`src/rtl/seg_pkg.sv`:
```
// Shared types and constants for the 7-segment scan path.
// State encoding, digit geometry, anode constants and the anode decode helper.
package seg_pkg;

  typedef enum logic [1:0] {
    IDLE  = 2'd0,
    BLANK = 2'd1,
    ON    = 2'd2
  } state_t;

  localparam int NUM_DIGITS  = 8;
  localparam int DIGIT_SEL_W = 3;

  localparam logic [NUM_DIGITS-1:0] AN_OFF = 8'hFF;

  // Active-low one-hot anode pattern for digit i.
  function automatic logic [NUM_DIGITS-1:0] an_sel(
    input logic [DIGIT_SEL_W-1:0] i
  );
    logic [NUM_DIGITS-1:0] one;
    one = {{(NUM_DIGITS-1){1'b0}}, 1'b1};
    return ~(one << i);
  endfunction

endpackage

```
`src/rtl/next_digit_sel.sv`:
```
// Rotate-priority finder: first set mask bit searching upward from cur+1.
// Ports: cur (current index), mask (enabled digits) -> nxt, wrap (nxt <= cur).
module next_digit_sel
  import seg_pkg::*;
(
  input  logic [DIGIT_SEL_W-1:0] cur,
  input  logic [NUM_DIGITS-1:0]  mask,
  output logic [DIGIT_SEL_W-1:0] nxt,
  output logic                   wrap
);

  logic [DIGIT_SEL_W-1:0] idx;
  logic                   found;

  // Offset 8 lands back on cur, so a lone enabled digit selects itself.
  always_comb begin
    nxt   = cur;
    found = 1'b0;
    idx   = '0;
    for (int i = 1; i <= NUM_DIGITS; i++) begin
      idx = cur + DIGIT_SEL_W'(i);
      if (!found && mask[idx]) begin
        nxt   = idx;
        found = 1'b1;
      end
    end
  end

  assign wrap = (nxt <= cur);

endmodule

```
`src/rtl/seg_scan_ctrl.sv`:
```
// Digit-scan controller: blanked, time-multiplexed 8-digit anode/dp drive.
// Ports: clk, rst, en, digit_mask, dp_mask -> s, an, dp, scan_tick, frame_done.
module seg_scan_ctrl
  import seg_pkg::*;
#(
  parameter int CLK_HZ    = 100_000_000,
  parameter int SCAN_HZ   = 1_000,
  parameter int BLANK_CYC = 1_000
) (
  input  logic                   clk,
  input  logic                   rst,
  input  logic                   en,
  input  logic [NUM_DIGITS-1:0]  digit_mask,
  input  logic [NUM_DIGITS-1:0]  dp_mask,
  output logic [DIGIT_SEL_W-1:0] s,
  output logic [NUM_DIGITS-1:0]  an,
  output logic                   dp,
  output logic                   scan_tick,
  output logic                   frame_done
);

  localparam int DIV = CLK_HZ / SCAN_HZ;
  localparam int PW  = (DIV > 1) ? $clog2(DIV) : 1;

  localparam logic [PW-1:0] DIV_LAST   = PW'(DIV - 1);
  localparam logic [PW-1:0] BLANK_LAST = PW'(BLANK_CYC - 1);

  if (BLANK_CYC >= DIV || BLANK_CYC < 1) begin : g_bad_blank
    $error("BLANK_CYC must be in 1..DIV-1");
  end

  state_t                 state;
  logic [PW-1:0]          pre;
  logic [DIGIT_SEL_W-1:0] nxt;
  logic                   wrap;

  next_digit_sel u_nxt (
    .cur  (s),
    .mask (digit_mask),
    .nxt  (nxt),
    .wrap (wrap)
  );

  // The prescaler spans the whole slot; BLANK is its first
  // BLANK_CYC counts, ON the remainder up to DIV-1.
  always_ff @(posedge clk or posedge rst) begin
    if (rst) begin
      state      <= IDLE;
      s          <= '0;
      pre        <= '0;
      an         <= AN_OFF;
      dp         <= 1'b1;
      scan_tick  <= 1'b0;
      frame_done <= 1'b0;
    end else begin
      scan_tick  <= 1'b0;
      frame_done <= 1'b0;
      an         <= AN_OFF;
      dp         <= 1'b1;
      if (!en || digit_mask == '0) begin
        state <= IDLE;
        pre   <= '0;
      end else begin
        unique case (state)
          IDLE: begin
            pre   <= '0;
            state <= BLANK;
            if (!digit_mask[s]) s <= nxt;
          end
          BLANK: begin
            pre <= pre + 1'b1;
            if (pre == BLANK_LAST) begin
              state <= ON;
              if (digit_mask[s]) begin
                an <= an_sel(s);
                dp <= ~dp_mask[s];
              end
            end
          end
          ON: begin
            if (pre == DIV_LAST) begin
              pre        <= '0;
              s          <= nxt;
              scan_tick  <= 1'b1;
              frame_done <= wrap;
              state      <= BLANK;
            end else begin
              pre <= pre + 1'b1;
              if (digit_mask[s]) begin
                an <= an_sel(s);
                dp <= ~dp_mask[s];
              end
            end
          end
          default: begin
            state <= IDLE;
            pre   <= '0;
          end
        endcase
      end
    end
  end

endmodule

```
`config.mk`:
```
export PLATFORM = asap7
export DESIGN_NAME = seg_scan_ctrl
export DESIGN_NICKNAME = d
export VERILOG_FILES = /design/src/rtl/seg_pkg.sv /design/src/rtl/next_digit_sel.sv /design/src/rtl/seg_scan_ctrl.sv
export SDC_FILE = /design/constraint.sdc
export NUM_CORES = 1
export LEC_CHECK = 0
export BUFFER_PORTS_ARGS = -buffer_cell BUFx2_ASAP7_75t_R
export CORE_MARGIN = 1
export CORE_UTILIZATION = 59
export CORNER = TC
export CTS_CLUSTER_DIAMETER = 10
export CTS_CLUSTER_SIZE = 30
export DETAILED_ROUTE_END_ITERATION = 12
export GPL_TIMING_DRIVEN = 0
export PLACE_DENSITY = 0.82
export SETUP_SLACK_MARGIN = 5.0
export SLEW_MARGIN = 20
export SYNTH_ARGS = -nofsm -noshare
export SYNTH_HDL_FRONTEND = slang
export SYNTH_SLANG_ARGS = --single-unit
```
`constraint.sdc`:
```
# times in ps, capacitances in fF
create_clock -name clk -period 845 [get_ports clk]
set_input_delay 42.25 -clock clk [delete_from_list [all_inputs] [get_ports clk]]
set_output_delay 42.25 -clock clk [all_outputs]
set_load 0.5 [all_outputs]
```
==> results of run 1 <==
critical path, cell delays in order (launching register included):
cell         delay, ps
DFFASRHQNx1         80
OR5x1               47
BUFx3               26
OR4x1               47
OR2x2               33
OR3x1               43
OR3x1               43
OR3x1               40
OR2x2               29
XOR2x2              34
AND2x4              18
through the flow:
| stage | hold slack (ps) | utilization [%] |
|---|---|---|
| after detailed placement | 73.9 | 70.0 |
| after global routing | 23.2 | 71.1 |
| final | 20.7 | 71.1 |
| after floorplan | 64.5 | - |
| after CTS | 21.5 | 71.1 |
| after global placement | 72.8 | 70.0 |
where the power goes:
part | switching, mW | internal, mW | leakage [nW]
sequential | 0.00235 | 0.0371 | 5.42
combinational | 0.153 | 0.150 | 25.4
clock | 0.0148 | 0.0116 | 0.725
flip-flops by register name, summed over array words and instances (netlist names):
name	cells
pre	17
an	8
s	3
state	2
dp	1
frame_done	1
scan_tick	1
layout by cell type (no fill, tap or decap), types with 4 or more instances in the layout:
cell,netlist,routed
OA211x2,24,24
OAI21x1,6,6
OR3x1,21,21
BUFx3,4,4
AND2x2,20,20
BUFx2,8,46
DFFASRHQNx1,33,33
TIEHIx1,1,33
AND3x1,18,18
AO21x1,7,7
XOR2x2,4,4
OA21x2,12,12
OR2x2,11,11
XNOR2x2,8,8
AND4x1,9,9
NOR2x1,5,5
OR4x1,6,6
INVx1,31,30
NOR3x1,7,7
NAND2x1,34,34
area by class of cell:
type	count	area [um^2]	area share (%)
tie cells	33	1.44	3.22
clock inverters	1	0.0729	0.163
flip-flops and latches	33	12.5	27.9
clock buffers	7	0.612	1.37
repair buffers	32	2.33	5.21
plain buffers	13	1.08	2.41
well taps	58	1.69	3.78
multi-input cells	218	23.5	52.6
inverters	33	1.49	3.32
cells in the mapped netlist (2+ instances only):
cell type     n
AND3x1       18
INVx2         2
OA211x2      24
INVx1        31
NAND2x1      34
NOR3x1        7
AO21x1        7
BUFx2         8
OAI21x1       6
AO32x1        3
AND2x2       20
DFFASRHQNx1  33
AO211x2       3
XOR2x2        4
OR3x1        21
OR2x2        11
OR4x1         6
AND5x1        2
OA21x2       12
OA31x2        3
AOI211x1      3
OR5x1         3
BUFx3         4
AND4x1        9
AOI21x1       3
XNOR2x2       8
AO221x1       2
NOR2x1        5
worst max-delay path by stage:
stage	from	endpoint	slack, ps	cells after the start
after floorplan	pre[0]$_DFF_PP0_	pre[16]$_DFF_PP0_	411	10
after global placement	pre[3]$_DFF_PP0_	pre[16]$_DFF_PP0_	398	10
after detailed placement	pre[0]$_DFF_PP0_	pre[16]$_DFF_PP0_	395	10
after CTS	pre[0]$_DFF_PP0_	pre[16]$_DFF_PP0_	392	10
after global routing	pre[3]$_DFF_PP0_	pre[16]$_DFF_PP0_	379	10
final	pre[0]$_DFF_PP0_	pre[16]$_DFF_PP0_	389	10
logic make-up (layout without fill, tap and decap cells):
group                     after synthesis  after routing  synth area share [%]
AOI/OAI and AO/OA                      68             68                  22.2
xor gates and xnor gates               12             12                  4.98
buffers and inverters                  46             86                  6.60
DFF                                    33             33                  32.4
other                                   1             33                 0.113
and+or+nand+nor                       138            138                  33.7
metal layers:
metal | global-route usage, % | up-vias | wire length (um)
M7 | 0 | - | 0
M6 | 0 | 0 | 0
M5 | 2.70 | 0 | 22
M4 | 1.99 | 23 | 59
M3 | 19.1 | 140 | 364
M2 | 20.5 | 1624 | 268
M1 | - | 1162 | -
==> run metrics, run 1 <==
status finished clean; CTS root buf BUFx2; postcts setup bufs 0; min Tclk post-route 456 ps; Gate Count Post-Synth 298; FILL cells 378; Final Hold Vio Count 0; overflow left after global routing 0; I/O pin cnt 33; later-pin clock latency in the skew report 51 ps; CTS Buf Count 5; Top FF cell, synth DFFASRHQNx1; CTS sink cnt 33; ratio of cells with drive above 1 in the final layout 38.9%; cell area after synthesis 38.7 um^2; ANT cells 0; Synth top area share 32.4%; clk_skew 6.17 ps; placed cells 420; slew margin rel. 51.9%; Area contributors post-synth DFFASRHQNx1 (32%), NAND2x1 (7.7%), OA211x2 (7.2%); library cells used by synthesis 34; Setup WS pre-CTS 395 ps; sequential fraction of the synthesis area 32.4%; Nets 388; period utilization 54.0%; vias in the first global route 2,731; Reg clk slew, reported paths 30 ps; post-synthesis register bit count 33; Post-DP Area 44.1 um^2; IO Port Bufs 32; mean routed wirelength per cell 1.67 um; Reg2Reg Depth 10; P per Cell Area 8230 mW/mm^2; DP HPWL 577 um; Syn Area/Cell 0.130 um^2; Leak Pwr 31.5 nW; Std-Cell Rows 29; Final WS setup 389 ps; Ys Warns 1; TritonRoute pass-1 iters 4; Max clock buf depth 2; Async SR Flop Fraction 100%; max-cap violation count 0; CP Data Arrival Time 492 ps; startpoint types flip-flop; setup violators final 0; Max Slew Vio Count 0; R2R Setup Slk 389 ps; CP Max Fanout 6; Die Ht 10.1 um; pin count of the biggest net entering global routing 34; area leader, netlist DFFASRHQNx1; core area 63.0 um^2; cts hold-fix bufs 0; Die W 10.1 um; DR iter-0 viols 92; FF-to-FF End pre[16]$_DFF_PP0_; H-tree Lvls 2; CP Class flip-flop to flip-flop; synth-to-layout area growth 15.8%; worst reg2reg startpoint pre[0]$_DFF_PP0_; setup TNS 0 ps; maximum vdd drop 0.00276 V; gr usage total 9.11%; antenna violation net count after detailed routing 0; CP Data Required Time 881 ps; TritonCTS clock tree done; fmax 2190 MHz; finished layout cell area 44.8 um^2; crit path capture type flip-flop; HP Class input port to asynchronous set/reset pin; DR DRC count 0; Post-CTS Resized 0; via/cell ratio 6.89; actual transition at the worst max-transition pin 154 ps; Vias 2,949; Routed WL 714 um; die area 102 um^2; first-pass GRT wire length 1220 um; Total Power 369 uW; RSZ-0062 raised after global routing false; fin cells 428; Initial Util 61.4%; Final GP Congestion 0.541
No activity file was read; power rests on OpenSTA's default activity.
==> inputs of run 2 (changes only) <==
--- a/config.mk
+++ b/config.mk
@@ -5,15 +5,16 @@
 export SDC_FILE = /design/constraint.sdc
 export NUM_CORES = 1
 export LEC_CHECK = 0
+export ABC_AREA = 1
 export BUFFER_PORTS_ARGS = -buffer_cell BUFx2_ASAP7_75t_R
 export CORE_MARGIN = 1
-export CORE_UTILIZATION = 59
+export CORE_UTILIZATION = 54
 export CORNER = TC
 export CTS_CLUSTER_DIAMETER = 10
 export CTS_CLUSTER_SIZE = 30
 export DETAILED_ROUTE_END_ITERATION = 12
 export GPL_TIMING_DRIVEN = 0
-export PLACE_DENSITY = 0.82
+export PLACE_DENSITY = 0.79
 export SETUP_SLACK_MARGIN = 5.0
 export SLEW_MARGIN = 20
 export SYNTH_ARGS = -nofsm -noshare
==> constraint.sdc (replaced) <==
# times in ps, capacitances in fF
create_clock -name clk -period 398 [get_ports clk]
set_input_delay 19.9 -clock clk [delete_from_list [all_inputs] [get_ports clk]]
set_output_delay 19.9 -clock clk [all_outputs]
set_load 0.5 [all_outputs]
==> run 2 against run 1 <==
Effect of this change:
- die area increased by 4.9%
- register-to-register slack got worse by 380 ps
- critical path depth increased by 4
- synthesized area is 2.9% lower
- critical endpoint is now frame_done$_DFF_PP0_
- largest cell class unchanged
==> run metrics, run 2 <==
Nets 411 (+5.9%); TritonCTS clock tree done; DP HPWL 544 um (-5.8%); die area 107 um^2 (+4.9%); Final WS setup 12.0 ps (-377 ps); most frequent cells in the layout INVx1 (52), BUFx2 (40), NAND2x1 (36); CP Data Required Time 431 ps (-450 ps); max-cap violation count 0 (unchanged); DR iter-0 viols 33 (-64%); CTS sink cnt 33 (unchanged); crit path capture type flip-flop; Seq. cell area 12.5 um^2 (unchanged); Std-Cell Rows 30 (+3.4%); I/O pin cnt 33 (unchanged); routed length on M4 52 um (-12%); post-synthesis register bit count 33 (unchanged); biggest regs pre (17), an (8), s (3); fin cells 453 (+5.8%); RSZ-0062 raised after global routing true; CP Max Fanout 7 (+1); IO Port Bufs 32 (unchanged); Area contributors post-synth DFFASRHQNx1 (33%), NAND2x1 (8.4%), AOI21x1 (7.8%); Syn Area/Cell 0.121 um^2 (-7.0%); most frequent cell after synthesis INVx1; Leak Pwr 32.2 nW (+2.3%); HP Class input port to flip-flop; Critical Path Start s[0]$_DFFE_PP0P_; later-pin clock latency in the skew report 50 ps (about the same); CP Depth 14 (+4); Setup WS pre-CTS -15.0 ps (-410 ps); worst reg2reg startpoint s[0]$_DFFE_PP0P_; clk_skew 4.49 ps (-1.68 ps); vias in the first global route 2,660 (-2.6%); library cells used by synthesis 33 (-2.9%); Vias 2,875 (-2.5%); DR DRC count 0 (unchanged); gr usage total 7.90% (-1.2 points); Critical Path End frame_done$_DFF_PP0_; CP Class flip-flop to flip-flop; mean routed wirelength per cell 1.50 um (-10%); wire length on M3 345 um (-5.2%); ratio of cells with drive above 1 in the final layout 28.5% (-10 points); FILL cells 408 (+7.9%); Ys Warns 1 (unchanged); TritonRoute pass-1 iters 3 (-1); Reg2Reg Depth 14 (+4); synth-to-layout area growth 19.3%; Max clock buf depth 2 (unchanged); antenna violation net count after detailed routing 0 (unchanged); Top reg by flops pre; first-pass GRT wire length 1130 um (-7.2%); CTS root buf BUFx2; Async SR Flop Fraction 100% (unchanged); Reg clk slew, reported paths 30 ps (about the same); Initial Util 56.1% (-5.3 points); maximum vdd drop 0.00427 V (+55%); actual transition at the worst max-transition pin 155 ps (+1.05 ps); period utilization 97.0% (+43 points); Final GP Congestion 0.552 (+2.0%); Die W 10.3 um (+2.4%); slew margin rel. 51.6% (-0.33 points); setup violators final 0 (unchanged); cell area after synthesis 37.5 um^2 (-2.9%); max reg flops 17 (unchanged); Final Util 66.9% (-4.2 points); area leader, netlist DFFASRHQNx1; CP top delay family simple AND/OR/NAND/NOR gates; ANT cells 0 (unchanged); P per Cell Area 16,300 mW/mm^2 (+98%); CTS Buf Count 5 (unchanged); via/cell ratio 6.35 (-7.9%); R2R Setup Slk 12 ps (-377 ps); CP Data Arrival Time 419 ps (-73 ps); cell chain of the critical path BUFx6f, XOR2x2, BUFx3, OAI21x1, AOI21x1, NOR2x1, NAND2x1, NOR2x2, AND3x2, NAND2x2, NOR2x1, AOI21x1, OAI21x1, AOI21x1; Most common cell on crit path AOI21x1; startpoint types flip-flop; max incr delay on CP 65 ps (-15 ps); M2 wire length 254 um (-5.2%); Final Hold Vio Count 0 (unchanged); sequential fraction of the synthesis area 33.3% (+0.97 points); most frequent cells after synthesis INVx1 (55), NAND2x1 (36), DFFASRHQNx1 (33), NOR2x1 (27), AOI21x1 (25); Top FF cell, synth DFFASRHQNx1; FF-to-FF End frame_done$_DFF_PP0_; min Tclk post-route 386 ps (-70.3 ps); CP bufs+invs 2 (+1); overflow left after global routing 0 (unchanged); pin count of the biggest net entering global routing 34 (unchanged); fmax 2590 MHz (+18%); Max Slew Vio Count 0 (unchanged); core area 66.9 um^2 (+6.2%); H-tree Lvls 2 (unchanged); commonest non-fill, non-tap cell in the layout INVx1; Gate Count Post-Synth 311 (+4.4%); Die Ht 10.3 um (+2.4%); Routed WL 678 um (-5.0%); CP max stage cell DFFASRHQNx1; status finished clean; multi-input logic area 21.8 um^2 (-7.5%); placed cells 435 (+3.6%); Synth top area share 33.3% (+0.97 points)
==> run 2: cell types whose count changed in the layout (fill, tap and decap cells not counted), sizes merged, moves of 8 or more <==
cell,before,now
INV,34,58
AOI21,3,25
AND4,10,2
OAI21,6,18
NOR2,5,30
OA211,24,0
OR3,21,8
==> run 2: area by class of cell <==
| class | instances | share of cell area, % |
|---|---|---|
| Buffer | 7 | 1.79 |
| Clock buffer | 7 | 1.37 |
| Clock inverter | 1 | 0.163 |
| Inverter | 57 | 5.80 |
| Multi-Input combinational cell | 213 | 48.7 |
| Sequential cell | 33 | 27.9 |
| Tap cell | 60 | 3.91 |
| Tie cell | 33 | 3.22 |
| Timing Repair Buffer | 42 | 7.13 |
==> run 2: repair_timing <==
item | CTS | global route
setup buffers | 7 | 2
pin swaps | 4 | 4
hold endpoints to repair | 0 | 1
hold buffers | 0 | 1
endpoints found under the setup margin | 4 | 4
resized for setup | 2 | 6
==> run 2: how the worst min path moves through the flow <==
stage,from,to,slack [ps],cells after the start
after floorplan,en,scan_tick$_DFF_PP0_,50,2
after global placement,pre[1]$_DFF_PP0_,pre[1]$_DFF_PP0_,68,2
after detailed placement,rst,pre[0]$_DFF_PP0_,59,2
after CTS,rst,pre[3]$_DFF_PP0_,0.4,2
after global routing,dp_mask[3],dp$_DFF_PP1_,10,4
final,dp_mask[3],dp$_DFF_PP1_,13,4
==> run 2: power by group <==
part	total, mW	internal (mW)	switching (mW)	leakage (nW)
sequential	0.0935	0.0878	0.00574	5.39
clock	0.0570	0.0246	0.0324	0.725
combinational	0.578	0.226	0.352	26.1
total	0.728	0.338	0.390	32.2
==> run 2: stage by stage <==
step                      setup TNS [ps]  hold slack (ps)  power (mW)  cell area (um^2)
after detailed placement           -27.4             59.4       0.630              43.0
after global routing              -0.876             9.67       0.759              44.8
after global placement             -20.6             67.7       0.625              43.0
after CTS                              0            0.421       0.712              44.4
final                                  0             13.1       0.728              44.8
after floorplan                        0             50.1       0.574              38.9
==> run 2: metal layers <==
metal | vias up | global-route usage [%] | part of all wire, %
M1 | 1134 | - | -
M2 | 1577 | 17.7 | 37
M3 | 139 | 16.2 | 51
M4 | 25 | 1.76 | 7.7
M5 | 0 | 2.80 | 3.8
M6 | 0 | 0 | 0
M7 | - | 0 | 0
==> run 2: tightest hold or removal path, delay by kind of cell <==
| kind | cells | cell delay [ps] |
|---|---|---|
| AOI/OAI and AO/OA | 3 | 48 |
| buffers and inverters | 1 | 13 |
==> run 2: cell families (layout without fill, tap and decap cells) <==
| family | Yosys count | after routing | synth area share (%) |
|---|---|---|---|
| flops | 33 | 33 | 33.3 |
| compound gates | 74 | 74 | 22.4 |
| xor+xnor | 7 | 7 | 2.99 |
| buf+inv | 64 | 114 | 8.70 |
| other cells | 1 | 33 | 0.117 |
| simple gates | 132 | 132 | 32.5 |
==> inputs of run 3 (changes only) <==
--- a/config.mk
+++ b/config.mk
@@ -14,7 +14,7 @@
 export CTS_CLUSTER_SIZE = 30
 export DETAILED_ROUTE_END_ITERATION = 12
 export GPL_TIMING_DRIVEN = 0
-export PLACE_DENSITY = 0.79
+export PLACE_DENSITY = 0.9
 export SETUP_SLACK_MARGIN = 5.0
 export SLEW_MARGIN = 20
 export SYNTH_ARGS = -nofsm -noshare
==> run 3 against run 2 <==
Effect of this change:
- via count is 0.42% higher
- register-to-register slack worse by 7 ps
- final cell count is 0.88% higher
- global-route usage is 0.18 points lower
- worst hold slack worse by 2.3 ps
- non-clock buffer count is 4 higher
- utilization is 0.48 points higher
- sequential power hardly changed
- routed wire length is 0.44% higher
- critical endpoint unchanged
- largest power group unchanged
- highest routed layer unchanged
==> run metrics, run 3 (same netlist as run 2, synthesis figures left out) <==
portion of total power attributed to the clock network 7.8% (about the same); GR Layer Usage M3 16.5% (+0.34 points); later-pin clock latency in the skew report 51 ps (about the same); ANT cells 0 (unchanged); Sw Ratio 53.2% (-0.35 points); CTS Buf Count 5 (unchanged); core area 66.9 um^2 (unchanged); Final GP Congestion 0.548 (-0.69%); biggest regs pre (17), an (8), s (3); actual transition at the worst max-transition pin 158 ps (+3.44 ps); FILL cells 350 (-14%); CP Class flip-flop to flip-flop; CTS root buf BUFx2; H-tree Lvls 2 (unchanged); Die Ht 10.3 um (unchanged); CP Max Fanout 6 (-1); fmax 2550 MHz (-1.7%); M2 Use GR 16.4% (-1.3 points); Final Util 67.4% (+0.48 points); antenna violation net count after detailed routing 0 (unchanged); period utilization 98.7% (+1.7 points); P per Cell Area 16,300 mW/mm^2 (+0.37%); worst hold slack 10.8 ps (-2.26 ps); Min-Delay Startpoint dp_mask[2]; Max clock buf depth 2 (unchanged); Initial Util 56.1% (unchanged); Routed WL 681 um (+0.44%); busiest metal layer after global routing M3; synth-to-layout area growth 20.1%; mean routed wirelength per cell 1.49 um (-0.44%); IO Port Bufs 32 (unchanged); Reg clk slew, reported paths 31 ps (about the same); DR iter-0 viols 25 (-24%); Vias 2,887 (+0.42%); DR DRC count 0 (unchanged); commonest non-fill, non-tap cell in the layout INVx1; Total Power 736 uW (+1.1%); RSZ-0062 raised after global routing true; Critical Path Start s[1]$_DFFE_PP0P_; via/cell ratio 6.32 (-0.46%); min Tclk post-route 393 ps (+6.66 ps); pin count of the biggest net entering global routing 34 (unchanged); worst reg2reg startpoint s[1]$_DFFE_PP0P_; I/O pin cnt 33 (unchanged); TritonRoute pass-1 iters 3 (unchanged); Std-Cell Rows 30 (unchanged); crit path capture type flip-flop; most frequent cells in the layout INVx1 (52), BUFx2 (40), NAND2x1 (35); Critical Path End frame_done$_DFF_PP0_; ratio of cells with drive above 1 in the final layout 29.2% (+0.72 points); Leak Pwr 32.9 nW (+2.3%); max reg flops 17 (unchanged); Nets 415 (+0.97%); slew margin rel. 50.5% (-1.1 points); TritonCTS clock tree done; FF-to-FF End frame_done$_DFF_PP0_; Reg2Reg Depth 13 (-1); R2R Setup Slk 5 ps (-7 ps); Top reg by flops pre; DP HPWL 534 um (-1.7%); CP Data Required Time 432 ps (about the same); maximum vdd drop 0.00452 V (+5.8%); die area 107 um^2 (unchanged); HP Class input port to flip-flop; startpoint types flip-flop; CTS sink cnt 33 (unchanged); Die W 10.3 um (unchanged); overflow left after global routing 0 (unchanged); CP Data Arrival Time 426 ps (+7 ps); design internal power 345 uW (+1.8%); status finished clean; max-cap violation count 0 (unchanged); Final Hold Vio Count 0 (unchanged); Max Slew Vio Count 0 (unchanged); clk_skew 4.34 ps (-0.154 ps); first-pass GRT wire length 1100 um (-2.5%); gr usage total 7.72% (-0.18 points); GRT M4 Usage 1.83% (+0.075 points); switching pwr 392 uW (+0.43%); Seq pwr share 12.7% (about the same); Comb pwr share 79.5% (+0.2 points); vias in the first global route 2,655 (-0.19%); setup violators final 0 (unchanged)
run 3: cell count changes in the layout (fill, tap and decap cells not counted):
cell,previous run,this run
NOR2x1,26,27
NOR2x2,4,3
BUFx3,10,15
BUFx4f,3,2
NAND2x2,3,4
NAND2x1,36,35
run 3: repair_timing:
action / 4_1_cts / 5_1_grt
hold endpoints to repair: 8 / 0
hold buffers: 1 / 0
resized for setup: 3 / 4
setup endpoints to repair: 5 / 7
pin swaps: 4 / 5
setup buffers: 6 / 7
run 3: stage by stage:
| step | worst slack (ps) | setup TNS (ps) | instance area (um^2) | std cells |
|---|---|---|---|---|
| 5_1_grt | -6.33 | -11.4 | 45.1 | 457 |
| 3_3_place_gp | -12.3 | -19.5 | 43.0 | 435 |
| 6_report | 5.36 | 0 | 45.1 | 457 |
| 4_1_cts | 7.23 | 0 | 44.4 | 450 |
| 2_1_floorplan | 11.0 | 0 | 38.9 | 343 |
| 3_5_place_dp | -17.6 | -35.5 | 43.0 | 435 |
run 3: worst min path at each step:
stage / to / slack, ps / cells past startpoint
2_1_floorplan: scan_tick$_DFF_PP0_ / 50 / 2
3_3_place_gp: pre[1]$_DFF_PP0_ / 68 / 2
3_5_place_dp: pre[0]$_DFF_PP0_ / 59 / 2
4_1_cts: dp$_DFF_PP1_ / 10 / 4
5_1_grt: dp$_DFF_PP1_ / 9 / 4
6_report: dp$_DFF_PP1_ / 11 / 4
run 3: cell type report:
class	count	area, um^2	share of cell area (%)
well taps	60	1.75	3.88
tie cells	33	1.44	3.20
clock inverters	1	0.0729	0.162
repair buffers	46	3.54	7.86
plain buffers	7	0.773	1.71
multi-input cells	213	21.8	48.3
clock buffers	7	0.612	1.36
inverters	57	2.60	5.76
flip-flops and latches	33	12.5	27.7
run 3: critical path: stages, from the launching register on:
cell,delay (ps)
DFFASRHQNx1,65
BUFx6f,26
XOR2x2,47
OAI21x1,22
AOI21x1,25
NOR2x2,20
NAND2x2,20
NOR2x2,23
AND3x2,29
NAND2x2,21
NOR2x1,16
AOI21x1,27
OAI21x1,16
AOI21x1,14
run 3: power groups by stage:
stage	clock (mW)	sequential, mW	combinational, mW
4_1_cts	0.0580	0.0935	0.554
3_5_place_dp	0	0.0965	0.533
2_1_floorplan	0	0.0958	0.478
5_1_grt	0.0606	0.0937	0.609
3_3_place_gp	0	0.0963	0.526
6_report	0.0578	0.0933	0.585
run 3: routing by layer:
metal	share of wire, %	routed length (um)	vias up
M1	-	-	1142
M2	36	244	1570
M3	52	351	152
M4	9.0	61	23
M5	3.7	25	0
M6	0	0	0
M7	0	0	-
